### config.mk
export PLATFORM = ihp-sg13g2
export DESIGN_NAME = cam_match_reader
export DESIGN_NICKNAME = d
export VERILOG_FILES = /design/src/rtl/cam_pkg.sv /design/src/rtl/cam_prio_enc.sv /design/src/rtl/cam_match_reader.sv
export SDC_FILE = /design/constraint.sdc
export NUM_CORES = 1
export LEC_CHECK = 0
export BUFFER_PORTS_ARGS = -buffer_cell sg13g2_buf_1
export CAP_MARGIN = 20
export CELL_PAD_IN_SITES_DETAIL_PLACEMENT = 0
export CELL_PAD_IN_SITES_GLOBAL_PLACEMENT = 1
export CORE_ASPECT_RATIO = 0.6
export CORE_MARGIN = 24
export CORE_UTILIZATION = 35
export CTS_CLUSTER_SIZE = 4
export DETAILED_ROUTE_END_ITERATION = 8
export GPL_TIMING_DRIVEN = 0
export PLACE_DENSITY_LB_ADDON = 0.08
export RECOVER_POWER = 25
export SYNTH_ARGS = -nofsm -noshare
export SYNTH_HDL_FRONTEND = slang
export SYNTH_HIERARCHICAL = 1
export SYNTH_SLANG_ARGS = --single-unit
### constraint.sdc
create_clock -name clk -period 2.4 [get_ports clk]
set_input_delay 0.24 -clock clk [delete_from_list [all_inputs] [get_ports clk]]
set_output_delay 0.24 -clock clk [all_outputs]
set_load 0.02 [all_outputs]
### src/rtl/cam_pkg.sv
// -----------------------------------------------------------------------------
// cam_pkg
// Shared definitions for the associative processor CAM read-out path.
//   - cam_rd_state_t : state encoding of the cam_match_reader scan FSM
//   - CAM_DATA_WIDTH / CAM_DATA_DEPTH / CAM_ADDR_WIDTH : default geometry
//   - CAM_MODE_* : array operating-mode codes, shared with the CAM array
// No ports (package).
// -----------------------------------------------------------------------------
package cam_pkg;

  // Default array geometry
  localparam int CAM_DATA_WIDTH = 8;   // bits per row word
  localparam int CAM_DATA_DEPTH = 16;  // number of rows / tag vector width
  localparam int CAM_ADDR_WIDTH = 8;   // row address width

  // Array mode codes; the integrator selects ROWXROW while the reader is busy
  localparam logic [2:0] CAM_MODE_ROWXROW = 3'd1;
  localparam logic [2:0] CAM_MODE_COLXCOL = 3'd2;
  localparam logic [2:0] CAM_MODE_COPY_B  = 3'd3;
  localparam logic [2:0] CAM_MODE_COPY_R  = 3'd4;
  localparam logic [2:0] CAM_MODE_COPY_A  = 3'd5;

  // Scan FSM states
  typedef enum logic [2:0] {
    CAM_RD_IDLE    = 3'd0,
    CAM_RD_ISSUE   = 3'd1,
    CAM_RD_CAPTURE = 3'd2,
    CAM_RD_OUT     = 3'd3,
    CAM_RD_DONE    = 3'd4
  } cam_rd_state_t;

endpackage : cam_pkg

### src/rtl/cam_prio_enc.sv
// -----------------------------------------------------------------------------
// cam_prio_enc
// Combinational lowest-set-bit priority encoder.
// Ports:
//   i_vec   in  DEPTH  input vector
//   o_idx   out IDX_W  index of the lowest set bit (0 when none set)
//   o_found out 1      at least one bit of i_vec is set
// -----------------------------------------------------------------------------
module cam_prio_enc
  import cam_pkg::*;
#(
  parameter int DEPTH = CAM_DATA_DEPTH,
  parameter int IDX_W = CAM_ADDR_WIDTH
) (
  input  logic [DEPTH-1:0] i_vec,
  output logic [IDX_W-1:0] o_idx,
  output logic             o_found
);

  // Scan from the top down so the lowest set bit is the last one written.
  always_comb begin
    o_idx   = '0;
    o_found = 1'b0;
    for (int i = DEPTH - 1; i >= 0; i--) begin
      if (i_vec[i]) begin
        o_idx   = IDX_W'(i);
        o_found = 1'b1;
      end
    end
  end

endmodule : cam_prio_enc

### src/rtl/cam_match_reader.sv
// -----------------------------------------------------------------------------
// cam_match_reader
// Read-out engine for the CAM array. Snapshots the per-row match vector on
// start, then walks the set bits lowest index first: drives the row read
// address, captures the returned row word and presents it as one beat on a
// valid/ready stream tagged with its row index.
//
// Build option:
//   CAM_RD_FIRST_MATCH_EN - when defined, the scan stops after the lowest-index
//   match (single beat with m_last=1); the pending vector shrinks to a found
//   flag plus index.
//
// Ports:
//   clk             in  1               clock, rising edge
//   rstIn           in  1               asynchronous active-high reset
//   start           in  1               snapshot tag_row and scan; ignored while busy
//   tag_row         in  DATA_DEPTH      match vector, bit i = row i matched
//   addr_output_Row out ADDR_WIDTH_CAM  row read address to the array
//   Q_out_row       in  DATA_WIDTH      row word returned by the array
//   m_valid         out 1               output beat valid
//   m_ready         in  1               downstream accepts beat
//   m_data          out DATA_WIDTH      captured row word
//   m_addr          out ADDR_WIDTH_CAM  row index of the beat
//   m_last          out 1               final match of this scan
//   busy            out 1               scan in progress (state != IDLE)
//   done            out 1               one-cycle pulse at end of scan
//   no_match        out 1               last scan found zero matches
//   match_count     out ADDR_WIDTH_CAM+1 matches delivered in current/last scan
//
// Output stream handshake: a beat transfers on a rising edge where
// m_valid & m_ready are both high; once m_valid rises it stays high, and
// m_data / m_addr / m_last stay stable, until that transfer happens.
// -----------------------------------------------------------------------------
module cam_match_reader
  import cam_pkg::*;
#(
  parameter int DATA_WIDTH     = CAM_DATA_WIDTH,
  parameter int DATA_DEPTH     = CAM_DATA_DEPTH,
  parameter int ADDR_WIDTH_CAM = CAM_ADDR_WIDTH
) (
  input  logic                      clk,
  input  logic                      rstIn,
  input  logic                      start,
  input  logic [DATA_DEPTH-1:0]     tag_row,
  output logic [ADDR_WIDTH_CAM-1:0] addr_output_Row,
  input  logic [DATA_WIDTH-1:0]     Q_out_row,
  output logic                      m_valid,
  input  logic                      m_ready,
  output logic [DATA_WIDTH-1:0]     m_data,
  output logic [ADDR_WIDTH_CAM-1:0] m_addr,
  output logic                      m_last,
  output logic                      busy,
  output logic                      done,
  output logic                      no_match,
  output logic [ADDR_WIDTH_CAM:0]   match_count
);

  localparam logic [ADDR_WIDTH_CAM:0] MAX_COUNT = (ADDR_WIDTH_CAM + 1)'(DATA_DEPTH);

  // ---------------------------------------------------------------------------
  // Registers and wires
  // ---------------------------------------------------------------------------
  cam_rd_state_t               r_state;
  cam_rd_state_t               w_state_next;

  logic [ADDR_WIDTH_CAM-1:0]   r_addr;
  logic                        r_m_valid;
  logic [DATA_WIDTH-1:0]       r_m_data;
  logic [ADDR_WIDTH_CAM-1:0]   r_m_addr;
  logic                        r_m_last;
  logic                        r_no_match;
  logic [ADDR_WIDTH_CAM:0]     r_match_count;

  logic [DATA_DEPTH-1:0]       w_enc_in;
  logic [ADDR_WIDTH_CAM-1:0]   w_enc_idx;
  logic                        w_enc_found;

  logic                        w_busy;
  logic                        w_done;
  logic                        w_start_hit;   // accepted start, snapshot nonzero
  logic                        w_start_empty; // accepted start, snapshot zero
  logic                        w_capture;
  logic                        w_handshake;
  logic                        w_capture_last;
  logic [ADDR_WIDTH_CAM-1:0]   w_capture_addr;

  // ---------------------------------------------------------------------------
  // Pending-match storage
  // ---------------------------------------------------------------------------
`ifdef CAM_RD_FIRST_MATCH_EN
  // Only the lowest match is ever delivered, so a flag and index are enough.
  logic                        r_pend_found;
  logic [ADDR_WIDTH_CAM-1:0]   r_pend_idx;

  // The encoder is only consulted in IDLE, directly on the live tag vector.
  assign w_enc_in       = tag_row;
  assign w_capture_last = r_pend_found;
  assign w_capture_addr = r_pend_idx;

  always_ff @(posedge clk or posedge rstIn) begin
    if (rstIn) begin
      r_pend_found <= 1'b0;
      r_pend_idx   <= '0;
    end else if (w_start_hit) begin
      r_pend_found <= 1'b1;
      r_pend_idx   <= w_enc_idx;
    end else if (w_capture) begin
      r_pend_found <= 1'b0;
    end
  end
`else
  logic [DATA_DEPTH-1:0]       r_pend;
  logic [DATA_DEPTH-1:0]       w_pend_cleared;

  // In IDLE the encoder looks at the live tag vector so the first row address
  // can be registered on the same edge that takes the snapshot; afterwards it
  // follows the snapshot.
  assign w_enc_in       = (r_state == CAM_RD_IDLE) ? tag_row : r_pend;
  // x & (x-1) drops the lowest set bit, i.e. the row being captured now.
  assign w_pend_cleared = r_pend & (r_pend - DATA_DEPTH'(1));
  assign w_capture_last = (w_pend_cleared == '0);
  assign w_capture_addr = r_addr;

  always_ff @(posedge clk or posedge rstIn) begin
    if (rstIn) begin
      r_pend <= '0;
    end else if (w_start_hit) begin
      r_pend <= tag_row;
    end else if (w_capture) begin
      r_pend <= w_pend_cleared;
    end
  end
`endif

  cam_prio_enc #(
    .DEPTH (DATA_DEPTH),
    .IDX_W (ADDR_WIDTH_CAM)
  ) u_prio_enc (
    .i_vec   (w_enc_in),
    .o_idx   (w_enc_idx),
    .o_found (w_enc_found)
  );

  // ---------------------------------------------------------------------------
  // FSM: state register
  // ---------------------------------------------------------------------------
  always_ff @(posedge clk or posedge rstIn) begin
    if (rstIn) begin
      r_state <= CAM_RD_IDLE;
    end else begin
      r_state <= w_state_next;
    end
  end

  // ---------------------------------------------------------------------------
  // FSM: next-state logic
  // ---------------------------------------------------------------------------
  always_comb begin
    w_state_next = r_state;
    case (r_state)
      CAM_RD_IDLE: begin
        if (start) begin
          w_state_next = w_enc_found ? CAM_RD_ISSUE : CAM_RD_DONE;
        end
      end
      CAM_RD_ISSUE:   w_state_next = CAM_RD_CAPTURE;
      CAM_RD_CAPTURE: w_state_next = CAM_RD_OUT;
      CAM_RD_OUT: begin
        if (r_m_valid && m_ready) begin
          w_state_next = r_m_last ? CAM_RD_DONE : CAM_RD_ISSUE;
        end
      end
      CAM_RD_DONE:    w_state_next = CAM_RD_IDLE;
      default:        w_state_next = CAM_RD_IDLE;
    endcase
  end

  // ---------------------------------------------------------------------------
  // FSM: output / control decode
  // ---------------------------------------------------------------------------
  always_comb begin
    w_busy        = (r_state != CAM_RD_IDLE);
    w_done        = (r_state == CAM_RD_DONE);
    // In IDLE the encoder found flag is the OR of the live tag vector.
    w_start_hit   = (r_state == CAM_RD_IDLE) && start && w_enc_found;
    w_start_empty = (r_state == CAM_RD_IDLE) && start && !w_enc_found;
    w_capture     = (r_state == CAM_RD_CAPTURE);
    w_handshake   = (r_state == CAM_RD_OUT) && r_m_valid && m_ready;
  end

  // ---------------------------------------------------------------------------
  // Row read address: valid throughout ISSUE and CAPTURE
  // ---------------------------------------------------------------------------
  always_ff @(posedge clk or posedge rstIn) begin
    if (rstIn) begin
      r_addr <= '0;
    end else if (w_start_hit || (w_handshake && !r_m_last)) begin
      r_addr <= w_enc_idx;
    end
  end

  // ---------------------------------------------------------------------------
  // Output beat register
  // ---------------------------------------------------------------------------
  always_ff @(posedge clk or posedge rstIn) begin
    if (rstIn) begin
      r_m_valid <= 1'b0;
      r_m_data  <= '0;
      r_m_addr  <= '0;
      r_m_last  <= 1'b0;
    end else if (w_capture) begin
      r_m_valid <= 1'b1;
      r_m_data  <= Q_out_row;
      r_m_addr  <= w_capture_addr;
      r_m_last  <= w_capture_last;
    end else if (w_handshake) begin
      r_m_valid <= 1'b0;
    end
  end

  // ---------------------------------------------------------------------------
  // Scan status
  // ---------------------------------------------------------------------------
  always_ff @(posedge clk or posedge rstIn) begin
    if (rstIn) begin
      r_no_match    <= 1'b0;
      r_match_count <= '0;
    end else if (w_start_hit || w_start_empty) begin
      r_no_match    <= w_start_empty;
      r_match_count <= '0;
    end else if (w_handshake && (r_match_count < MAX_COUNT)) begin
      r_match_count <= r_match_count + 1'b1;
    end
  end

  assign addr_output_Row = r_addr;
  assign m_valid         = r_m_valid;
  assign m_data          = r_m_data;
  assign m_addr          = r_m_addr;
  assign m_last          = r_m_last;
  assign busy            = w_busy;
  assign done            = w_done;
  assign no_match        = r_no_match;
  assign match_count     = r_match_count;

endmodule : cam_match_reader

# Word-level counts from Yosys, hierarchy flattened

Cells that the tools add are included.

Register bits after elaboration: 55
Word-level logic and storage cells: 82

Add/sub/neg operators: 2
Order comparisons: 1
Eq/ne operators: 6
Mux-type cells: 44
Bitwise operators: 1
Reduce and logical (&&, ||, !) cells: 19

Operator list:

| cell                  | count |
|---|---|
| $mux 4                | 16 |
| $mux 16               | 3 |
| $mux 1                | 18 |
| $mux 9                | 2 |
| $and 16x16->16        | 1 |
| $logic_not 16->1      | 1 |
| $sub 16x1->16 const B | 1 |
| $mux 3                | 4 |
| $pmux 3 s4            | 1 |
| $add 9x1->9 const B   | 1 |
| $lt 9x5->1 const B    | 1 |
| $logic_and 1x1->1     | 8 |
| $eq 3x2->1 const B    | 2 |
| $reduce_bool 2->1     | 3 |
| $ne 2x2->1 const B    | 2 |
| $eq 3x1->1 const B    | 1 |
| $eq 3x3->1 const B    | 1 |
| $logic_not 3->1       | 1 |
| $reduce_bool 3->1     | 1 |
| $logic_not 1->1       | 2 |
| $logic_or 1x1->1      | 2 |
| $reduce_and 2->1      | 1 |

# Longest topological paths before layout

Gate-level depths: netlist of the first run.

Depth in word-level cells: 22
Depth in mapped cells: 13
Gate-level depth less buffers: 10

# Hierarchy

The synthesis of the first run kept the hierarchy.

By module, submodules not included:

| module           | times used | cells an instance | area each (sq um) | sequential area each (sq um) |
|---|---|---|---|---|
| cam_match_reader | 1          | 265               | 4,909.7           | 2,694.4 |
| cam_prio_enc     | 1          | 40                | 379.2             | 0.0 |

# Least setup slack after synthesis of the first run

Ideal clock, no wire load.

Path type: flip-flop to flip-flop
From: register r_state[0]
To: register r_addr[0] (netlist: addr_output_Row[0])
Library setup time: 122 ps
Data arrival time: 1,818 ps
Required time: 2,278 ps
Path slack: 460 ps
Cell stages (with the launch flop): 11
Buffers on the path: 2
Clock period less this slack: 1,940 ps
Cells stage by stage: dfrbpq_1 nor3_2 buf_1 mux2_1 nor4_2 nand2_1 or2_1 and3_1 buf_2 a21oi_2 mux2_1

Elaborated cells between the ends (all ways): 41
Classes of those cells: eq/ne: 1; mux: 33; reduce/logical: 7

RTL lines:

| what                   | RTL line                | text |
|---|---|---|
| start, declared        | cam_match_reader.sv:63  | `cam_rd_state_t r_state;` |
| start signal, assigned | cam_match_reader.sv:151 | `r_state <= w_state_next;` |
| $logic_not 3->1        | cam_match_reader.sv:118 | `assign w_enc_in = (r_state == CAM_RD_IDLE) ? tag_row : r_pend;` |
| $mux 16                | cam_match_reader.sv:118 |  |
| via w_enc_in[5]        | cam_match_reader.sv:74  | `logic [DATA_DEPTH-1:0] w_enc_in;` |
| $mux 1 (6 in series)   | cam_prio_enc.sv:25      | `if (i_vec[i]) begin` |
| via w_enc_found        | cam_match_reader.sv:76  | `logic w_enc_found;` |
| $logic_and 1x1->1      | cam_match_reader.sv:185 | `w_start_hit = (r_state == CAM_RD_IDLE) && start && w_enc_found;` |
| $logic_or 1x1->1       | cam_match_reader.sv:197 | `end else if (w_start_hit \|\| (w_handshake && !r_m_last)) begin` |
| end signal, assigned   | cam_match_reader.sv:198 | `r_addr <= w_enc_idx;` |
| end, declared          | cam_match_reader.sv:66  | `logic [ADDR_WIDTH_CAM-1:0] r_addr;` |

The timed path passes the listed nets, and every way through them passes these cells.
A chain may end at the register's enable or synchronous reset.

# Final worst setup path of the first run

From: register r_state[2]
To: register r_pend[13]

Elaborated cells between the ends (all ways): 23
Classes of those cells: eq/ne: 1; mux: 18; reduce/logical: 4

RTL lines:

| what                                         | RTL line                | text |
|---|---|---|
| $logic_not 3->1 *                            | cam_match_reader.sv:118 |  |
| $mux 16 *                                    | cam_match_reader.sv:118 |  |
| via w_enc_in[13]                             | cam_match_reader.sv:74  |  |
| $mux 1 * (14 in series)                      | cam_prio_enc.sv:25      |  |
| via w_enc_found                              | cam_match_reader.sv:76  |  |
| $logic_and 1x1->1 *                          | cam_match_reader.sv:185 |  |
| $mux 16 or $reduce_bool 2->1 (tied branches) | --                      |  |
| end signal, assigned                         | cam_match_reader.sv:128 | `r_pend <= tag_row;` |
| end signal, assigned                         | cam_match_reader.sv:130 | `r_pend <= w_pend_cleared;` |
| end, declared                                | cam_match_reader.sv:112 | `logic [DATA_DEPTH-1:0] r_pend;` |

Mark *: on every way through the listed nets, which the timed path passes. The rest lies on a longest branch.

==> results of run 1 <==
[stage by stage]
step / TNS [ns] / utilization, % / setup WS, ns
2_1_floorplan: 0 / - / 0.4598
3_3_place_gp: -0.2517 / 40.24 / -0.03477
3_5_place_dp: -3.648 / 41.10 / -0.2808
4_1_cts: 0 / 42.97 / 0.07240
5_1_grt: 0 / 43.42 / 0.009519
6_report: 0 / 43.42 / 0.2070
[worst max path at each step]
| stage | cells past startpoint | slack, ns | start | to |
|---|---|---|---|---|
| finish | 15 | 0.21 | r_state[2] | r_pend[13] |
| global route | 15 | 0.01 | r_state[2] | r_pend[13] |
| CTS | 15 | 0.07 | r_state[2] | r_pend[0] |
| detailed placement | 15 | -0.28 | r_state[2] | r_pend[10] |
| global placement | 11 | -0.03 | r_state[0] | addr_output_Row[0] |
| floorplan | 10 | 0.46 | r_state[0] | addr_output_Row[0] |
[state kept, by name (all words and copies together) (netlist names)]
name and count:
r_pend 16, match_count 9, addr_output_Row 8, m_addr 8, m_data 8, r_state 3, m_last 1, m_valid 1
no_match 1
[cell usage after synthesis (all sizes together), types with 4 or more instances]
master and count:
nor3 12, nor2 17, and2 17, nor2b 6, a21oi 9, o21ai 43
nand3 7, or2 5, inv 24, a21o 4, nand4 5, buf 16
nand2 25, mux2 37, nor4 8, a221oi 4, dfrbpq 55
[cells by family after synthesis]
family / after synthesis / share of synthesized area, %
AOI/OAI and AO/OA: 61 / 11.29
muxes: 37 / 12.69
buffers and inverters: 40 / 4.906
other: 1 / 0.1372
and+or+nand+nor: 108 / 19.21
xor gates and xnor gates: 3 / 0.8233
DFF: 55 / 50.94
[placed cells by master, fill, tap and decap left out, drive strengths merged]
cell type / n
or4: 1
a22oi: 1
inv: 25
or3: 1
nand3b: 1
a21oi: 9
nor2b: 6
mux2: 37
xnor2: 3
dfrbpq: 55
o21ai: 43
nand2b: 1
nor4: 8
and3: 2
a21o: 4
buf: 117
nor2: 17
tielo: 4
nand3: 7
nand2: 25
nor3: 12
a221oi: 4
and2: 17
or2: 5
nand4: 5
[timing repair]
item,CTS,global route
pin swaps,1,5
gates cloned,0,0
resized for setup,3,5
endpoints found under the setup margin,20,16
setup buffers,4,6
[metal layers]
layer   vias to the layer above  track usage [%]  part of all wire [%]
Metal4                        0                0                   1.1
Metal1                     1307                -                     -
Metal3                       22            11.14                    55
Metal2                     1113            11.44                    44
Metal5                        -                0                     0
[worst reg2reg max path, stage by stage (launching register included)]
cell	delay, ns
sg13g2_dfrbpq_1	0.17
sg13g2_buf_4	0.07
sg13g2_buf_1	0.13
sg13g2_nor3_2	0.13
sg13g2_buf_1	0.16
sg13g2_buf_4	0.16
sg13g2_mux2_1	0.19
sg13g2_or2_1	0.14
sg13g2_nor2b_2	0.07
sg13g2_nand3_1	0.10
sg13g2_or2_1	0.18
sg13g2_and3_1	0.10
sg13g2_buf_2	0.11
sg13g2_buf_2	0.12
sg13g2_buf_2	0.13
sg13g2_o21ai_1	0.11
[report_power, final]
| part | switching [W] | internal, W |
|---|---|---|
| registers | 0.000196 | 0.00173 |
| logic | 0.000883 | 0.000718 |
| clock network | 0.000222 | 0.000277 |
| total | 0.00130 | 0.00273 |
[final cells by class]
cell class              instances  area (um2)  share of cell area (%)
plain buffers                  16       128.8                   2.065
clock buffers                   9       212.3                   3.402
clock inverters                 1       5.443                 0.08723
inverters                      24       130.6                   2.094
multi-input cells             209        2331                   37.37
flip-flops and latches         55        2694                   43.18
tie cells                       4       29.03                  0.4653
repair buffers                 92       707.6                   11.34
==> metrics list, run 1 <==
* Number of cells traversed by the worst register-to-register path: 15
- CTS tree: built
- Along the worst path, the maximum fanout reaches 8.
- Cell class contributing the biggest share of worst-path delay: buffers and inverters
- Routed vias/inst: 5.956
- Placeable Area: roughly 14000 um2
- The tightest hold path in the finished design has a slack of approximately 0.23 ns.
* WL Metal3: 6.637 mm
- Post-route non-filler standard cell count: 410
- After detailed routing, the average wire length per cell comes to 29.33 um.
- Once the floorplan was initialized, standard cells occupied between 30% and 40% of the core.
- Leakage power summed over all cells: roughly 540 nW
* Post-DP HPWL: ~10 mm
- Power comes to ~0.0040 W.
- Timing-limited maximum frequency: roughly 460 MHz
- The worst hold path terminates at r_pend[6].
- Final critical path time including I/O delays and setup: around 2.2 ns
* TritonRoute pass-1 iters: 4
- Routed wl Metal4: 134 um
- In this run the mean area of a mapped cell was 17.34 um2.
- Measured against its own limit, the worst slew margin works out to 77.36%.
- The max-fanout violation count was 0.
- Number of I/O port buffers: between 60 and 70
* Worst clock skew: roughly 0.0056 ns
* Unique cell type count in the Yosys netlist: 32
- Hold-fix buffers, CTS: 0
- Max cap viols: 0
* Worst Setup Start Kind: flop
- Cts bufs inserted: 9
* Worst Hold Launch: tag_row[6]
* Yosys synthesis warning count: 4
* Crit path capture type: flop
- Metal2 routed wirelength after detailed routing: about 5.3 mm
- The final count of pins violating max slew was 0.
- Vias in the first global route: around 2600
- Wire length of the first global-routing pass: around 18 mm
* Top_reg_cell synth: sg13g2_dfrbpq_1
- Walking the worst path, the cells encountered are buf_4 > buf_1 > nor3_2 > buf_1 > buf_4 > mux2_1 > or2_1 > nor2b_2 > nand3_1 > or2_1 > and3_1 > buf_2 > buf_2 > buf_2 > o21ai_1.
- DRC violations left: 0
- Net total in the final layout: about 440
- Share of the yosys chip area belonging to registers: between 50 and 60%
* Largest net degree at the start of global routing: 9
- Tap cells: 0
* Worst endpoint data arrival time: 2.24 ns
* Library cell with the largest summed area after synthesis: sg13g2_dfrbpq_1
* Flip-flop and latch count after synthesis: 55
* Total wire length after detailed routing: approximately 12 mm
* Crit path buffers/inverters: 7
- Counting instances, the worst hold path has a depth of 3.
- Hold Fails Final Rpt: 0
* Final setup violation count: 0
- In this run the clock root is driven by a sg13g2_buf_8.
- Across every metal layer, demand over resource in global routing totals 5.657%.
- The flow ran to the end, and the final reports show no timing, DRC or antenna violations.
* Die span in y: approximately 140 um
- The repair_antennas step left the layout with diodes totalling 0.
* Synth-to-Final Area Change: 17.98%
- Fraction of post-synthesis cell area in the top cell type by area: between 50% and 60%
* Crit path largest cell delay: around 0.19 ns
- Power spread over the standard cell area amounts to between 600 and 700 nW/um2.
* Number of vias in the routed layout: 2442
* Count of placed standard cells including taps: 390
- Fill cell instance count of the final layout: 889
- The worst-case IR drop observed on VDD is between 7000 and 8000 uV.
* Violation count after the first detailed-routing iteration: ~130
- Pin placement for this block handled 66 I/O pins.
- The post-route netlist has 7.317% of its cells at a drive strength greater than 1.
- Unrepaired setup endpoints after global routing: no
- Worst-Margin Slew: around 0.57 ns
* Clock buffer depth: 2
- Clock tree synthesis found a total of between 50 and 60 sinks.
* Startpoint of the lowest-slack register-to-register path: r_state[2]
- From left edge to right edge, the die measures between 200 and 250 um.
- In this run the register-to-register setup slack is a little over 0.2 ns.
* Number of levels in the clock H-tree: 3
* Hold/Removal Path Class: primary input to flop
- Data required, critical path: 2.45 ns
- The initial antenna violation count is 0.
* Die area: roughly 30000 um2
- By startpoint and endpoint, the worst setup path is classified as flop to flop.
- Final instance area: just over 6000 um2
- Clock transition at path regs: about 0.03 ns
- For the worst-skew pair, the clock arrives at the later sink with an insertion delay of about 0.18 ns.
- The worst register-to-register path ends at r_pend[13].
* Post-DRT Antenna Nets: 0
- In the synthesized netlist, the number of instances is slightly above 300.
* Critical path's most frequent cell: sg13g2_buf_2
- The slowest stage of the critical path is the sg13g2_mux2_1 cell.
* Routability cong.: approximately 0.53
- The synthesized netlist occupies a cell area of between 5000 and 6000 um2.
- Fraction of the cycle the final worst path needs: 91.37%
- Summed over all layers, the global routing overflow is 0.
- Row generation in the floorplan step produced 24 rows.
- Placed cell area: 5906 um2
* Top area cells in the synthesized netlist: sg13g2_dfrbpq_1 (51%), sg13g2_mux2_1 (13%), sg13g2_o21ai_1 (7.4%)
No activity file was read; power rests on OpenSTA's default activity.
==> inputs of run 2 (changes only) <==
==> constraint.sdc (replaced) <==
create_clock -name clk -period 2.3 [get_ports clk]
set_input_delay 0.46 -clock clk [delete_from_list [all_inputs] [get_ports clk]]
set_output_delay 0.46 -clock clk [all_outputs]
set_load 0.02 [all_outputs]
==> run 2 against run 1 <==
  * Via count decreased by 0.25%
  * Maximum frequency increased by 3.4%
  * Setup slack got worse by 0.027 ns
  * Total power increased by 4.7%
  * Sequential cell count unchanged
  * First-iteration DRC count decreased by 20%
  * Final cell count increased by 0.24%
  * Sequential power increased by 4%
  * Routed wire length increased by 0.40%
  * Critical path type unchanged
  * Largest power group unchanged
==> metrics list, run 2 (synthesis results as in run 1) <==
- The number of buffers added by the clock tree synthesis step is 9 (unchanged).
- The beginning of the critical path was r_state[2] (unchanged).
- The number of maximum-capacitance constraint violations came to 0 (unchanged).
- Hold Fails Final Rpt: 0 (unchanged)
- The depth of the worst register-to-register path came to 15 (unchanged).
- Post-DR wirelength/cell: 29.38 um (was 29.33 um)
- The total wire length was 12.07 mm (was 12.03 mm).
- Startpoint of the lowest-slack register-to-register path: r_state[2] (unchanged)
- Tap cells: 0 (unchanged)
- The fraction of layout cells with a size suffix above 1 is 8.273% (was 7.317%).
- Clock tree sinks: 55 (unchanged)
- The count of input and output buffers was 65 (unchanged).
- Placeable Area: 14370 um2 (unchanged)
- The signal arrival time at the worst endpoint was 2.18 ns (was 2.24 ns).
* Initial Utilization: 36.81% (unchanged)
- Clock transition at path regs: 0.03 ns (about the same)
- Hold slack: 0.2804 ns (was 0.2277 ns)
- The setup violation total in the final timing report is 0 (unchanged).
- The largest net degree at the start of global routing was 9 (unchanged).
* Post-DRT Antenna Nets: 0 (unchanged)
* Fraction of the cycle the final worst path needs: 92.17% (was 91.37%)
- Critical path endpoint: addr_output_Row[2] (was r_pend[13])
- Number of flip-flops in the largest register: 16 (unchanged)
* Number of I/O pins: 66 (unchanged)
- The floorplan die area was 29600 um2 (unchanged).
- The total placed cells including tap cells came to 390 (unchanged).
- The kind of end point of the critical path is a flop (unchanged).
- Clock buffer depth: 2 (unchanged)
- Width of the die: 206.7 um (unchanged)
* Later-pin clock latency in the skew report: 0.18 ns (about the same)
- Largest voltage drop on the vdd net: 7539 uV (was 7229 uV)
- Post-route non-filler standard cell count: 411 (was 410)
* Post-DP HPWL: 9.772 mm (unchanged)
- The internal reg-to-reg setup slack is 0.18 ns (was 0.21 ns).
- Antenna cells: 0 (unchanged)
* Worst Setup Start Kind: flop (unchanged)
- The final critical delay including setup and external delays is 2.120 ns (was 2.193 ns).
- The setup TNS was 0 ns (unchanged).
- The final count of pins violating max slew came to 0 (unchanged).
- Unrepaired setup endpoints after global routing: no (unchanged)
* Synth-to-Final Area Change: 18.35% (was 17.98%)
- Number of antenna violations at the first check in global routing: 0 (unchanged)
- Routed vias/inst: 5.927 (was 5.956)
- The first-pass iteration count of the detailed router is 4 (unchanged).
* Violation count after the first detailed-routing iteration: 106 (was 133)
- The total power divided by cell area was 673.3 nW/um2 (was 645.4 nW/um2).
- The slew at the pin closest to its max-slew limit is 0.5521 ns (was 0.5676 ns).
- Top library cells by usage in the layout, fill and taps aside: sg13g2_buf_1 (97), sg13g2_dfrbpq_1 (55), sg13g2_o21ai_1 (43) (was sg13g2_buf_1 (99), sg13g2_dfrbpq_1 (55), sg13g2_o21ai_1 (43)).
- The register with the most flip-flops is r_pend (unchanged).
* Cell row count: 24 (unchanged)
- The global route total overflow is 0 (unchanged).
* Vias in the first global route: 2655 (was 2646)
* Total power of the final layout: 0.004215 W (was 0.004027 W)
- The count of H-tree levels built during CTS came to 3 (unchanged).
- Max-slew headroom: 77.98% (was 77.36%)
- The vertical die dimension was 143.2 um (unchanged).
- Hold/Removal Path Class: flop to flop (was primary input to flop)
- CTS tree: built (unchanged)
* Routability cong.: 0.5283 (unchanged)
- The highest net fanout along the worst path came to 8 (unchanged).
- Wire length of the first global-routing pass: 18.25 mm (was 18.19 mm)
- The worst-case clock skew came to 0.004958 ns (was 0.005579 ns).
- Result of the run: finished clean (unchanged)
- The fmax was 471.7 MHz (was 456.0 MHz).
- Kind of critical path: flop to flop (unchanged)
- The number of inserted filler cells in the final layout is 891 (was 889).
- Leakage power summed over all cells: 537.0 nW (was 538.4 nW)
- Net total in the final layout: 440 (was 439)
- The count of hold-fix buffers inserted at cts came to 0 (unchanged).
* Pins over their fanout limit: 0 (unchanged)
* Cell at the root of the clock tree: sg13g2_buf_8 (unchanged)
- Terminus of the critical flop-to-flop path: addr_output_Row[2] (was r_pend[13])
* Most frequent standard cell in the layout excluding fill and tap cells: sg13g2_buf_1 (unchanged)
* Number of vias in the routed layout: 2436 (was 2442)
- DRC violations left: 0 (unchanged)
- The required time of the critical path came to 2.36 ns (was 2.45 ns).
* Gr usage total: 5.674% (was 5.657%)
-- run 2: changes by cell type in the layout (fill, tap and decap cells not counted), sizes merged --
cell / delta
buf: +1
-- run 2: worst min path at each step --
stage	startpoint	endpoint	cells past startpoint
finish	match_count[7]	match_count[7]	1
global route	match_count[5]	match_count[5]	1
CTS	match_count[7]	match_count[7]	1
detailed placement	match_count[7]	match_count[7]	1
global placement	no_match	no_match	2
floorplan	r_pend[11]	r_pend[11]	2
-- run 2: power breakdown --
part / internal, W / switching (W) / total (W)
combinational: 0.000754 / 0.000928 / 0.00168
sequential: 0.00181 / 0.000205 / 0.00201
clock: 0.000289 / 0.000232 / 0.000522
total: 0.00285 / 0.00136 / 0.00421
-- run 2: area by class of cell --
cell class,instances,area (um2),area share [%]
Timing Repair Buffer,93,723.9,11.57
Tie cell,4,29.03,0.4638
Multi-Input combinational cell,209,2333,37.28
Clock buffer,9,212.3,3.391
Clock inverter,1,5.443,0.08696
Sequential cell,55,2694,43.04
Inverter,24,130.6,2.087
Buffer,16,130.6,2.087
-- run 2: worst max-delay path, cell delays in order (launching register included) --
cell,delay (ns)
sg13g2_dfrbpq_1,0.17
sg13g2_buf_4,0.07
sg13g2_buf_2,0.11
sg13g2_nor3_2,0.11
sg13g2_buf_2,0.12
sg13g2_buf_1,0.11
sg13g2_buf_4,0.14
sg13g2_o21ai_1,0.16
sg13g2_nor4_2,0.19
sg13g2_nand2_1,0.10
sg13g2_or2_2,0.18
sg13g2_and3_1,0.09
sg13g2_buf_2,0.11
sg13g2_a21oi_2,0.08
sg13g2_buf_8,0.10
sg13g2_mux2_1,0.15
-- run 2: through the flow --
step                      cell area (um2)  worst slack [ns]  util (%)
after floorplan                      5311            0.3598         -
after global placement               5782           -0.1348     40.24
after detailed placement             5906           -0.3808     41.10
after CTS                            6196           0.01072     43.12
after global routing                 6260          0.002818     43.56
final                                6260            0.1802     43.56
-- run 2: routing by layer --
layer	vias up	GRT usage, %	routed length, um
Metal2	1104	11.49	5284
Metal4	0	0	144
Metal1	1308	-	-
Metal5	-	0	0
Metal3	24	11.16	6644
-- run 2: repair_timing --
action / in CTS / in global routing
setup buffers: 5 / 6
setup endpoints to repair: 24 / 22
pin swaps: 2 / 4
resized for setup: 6 / 7
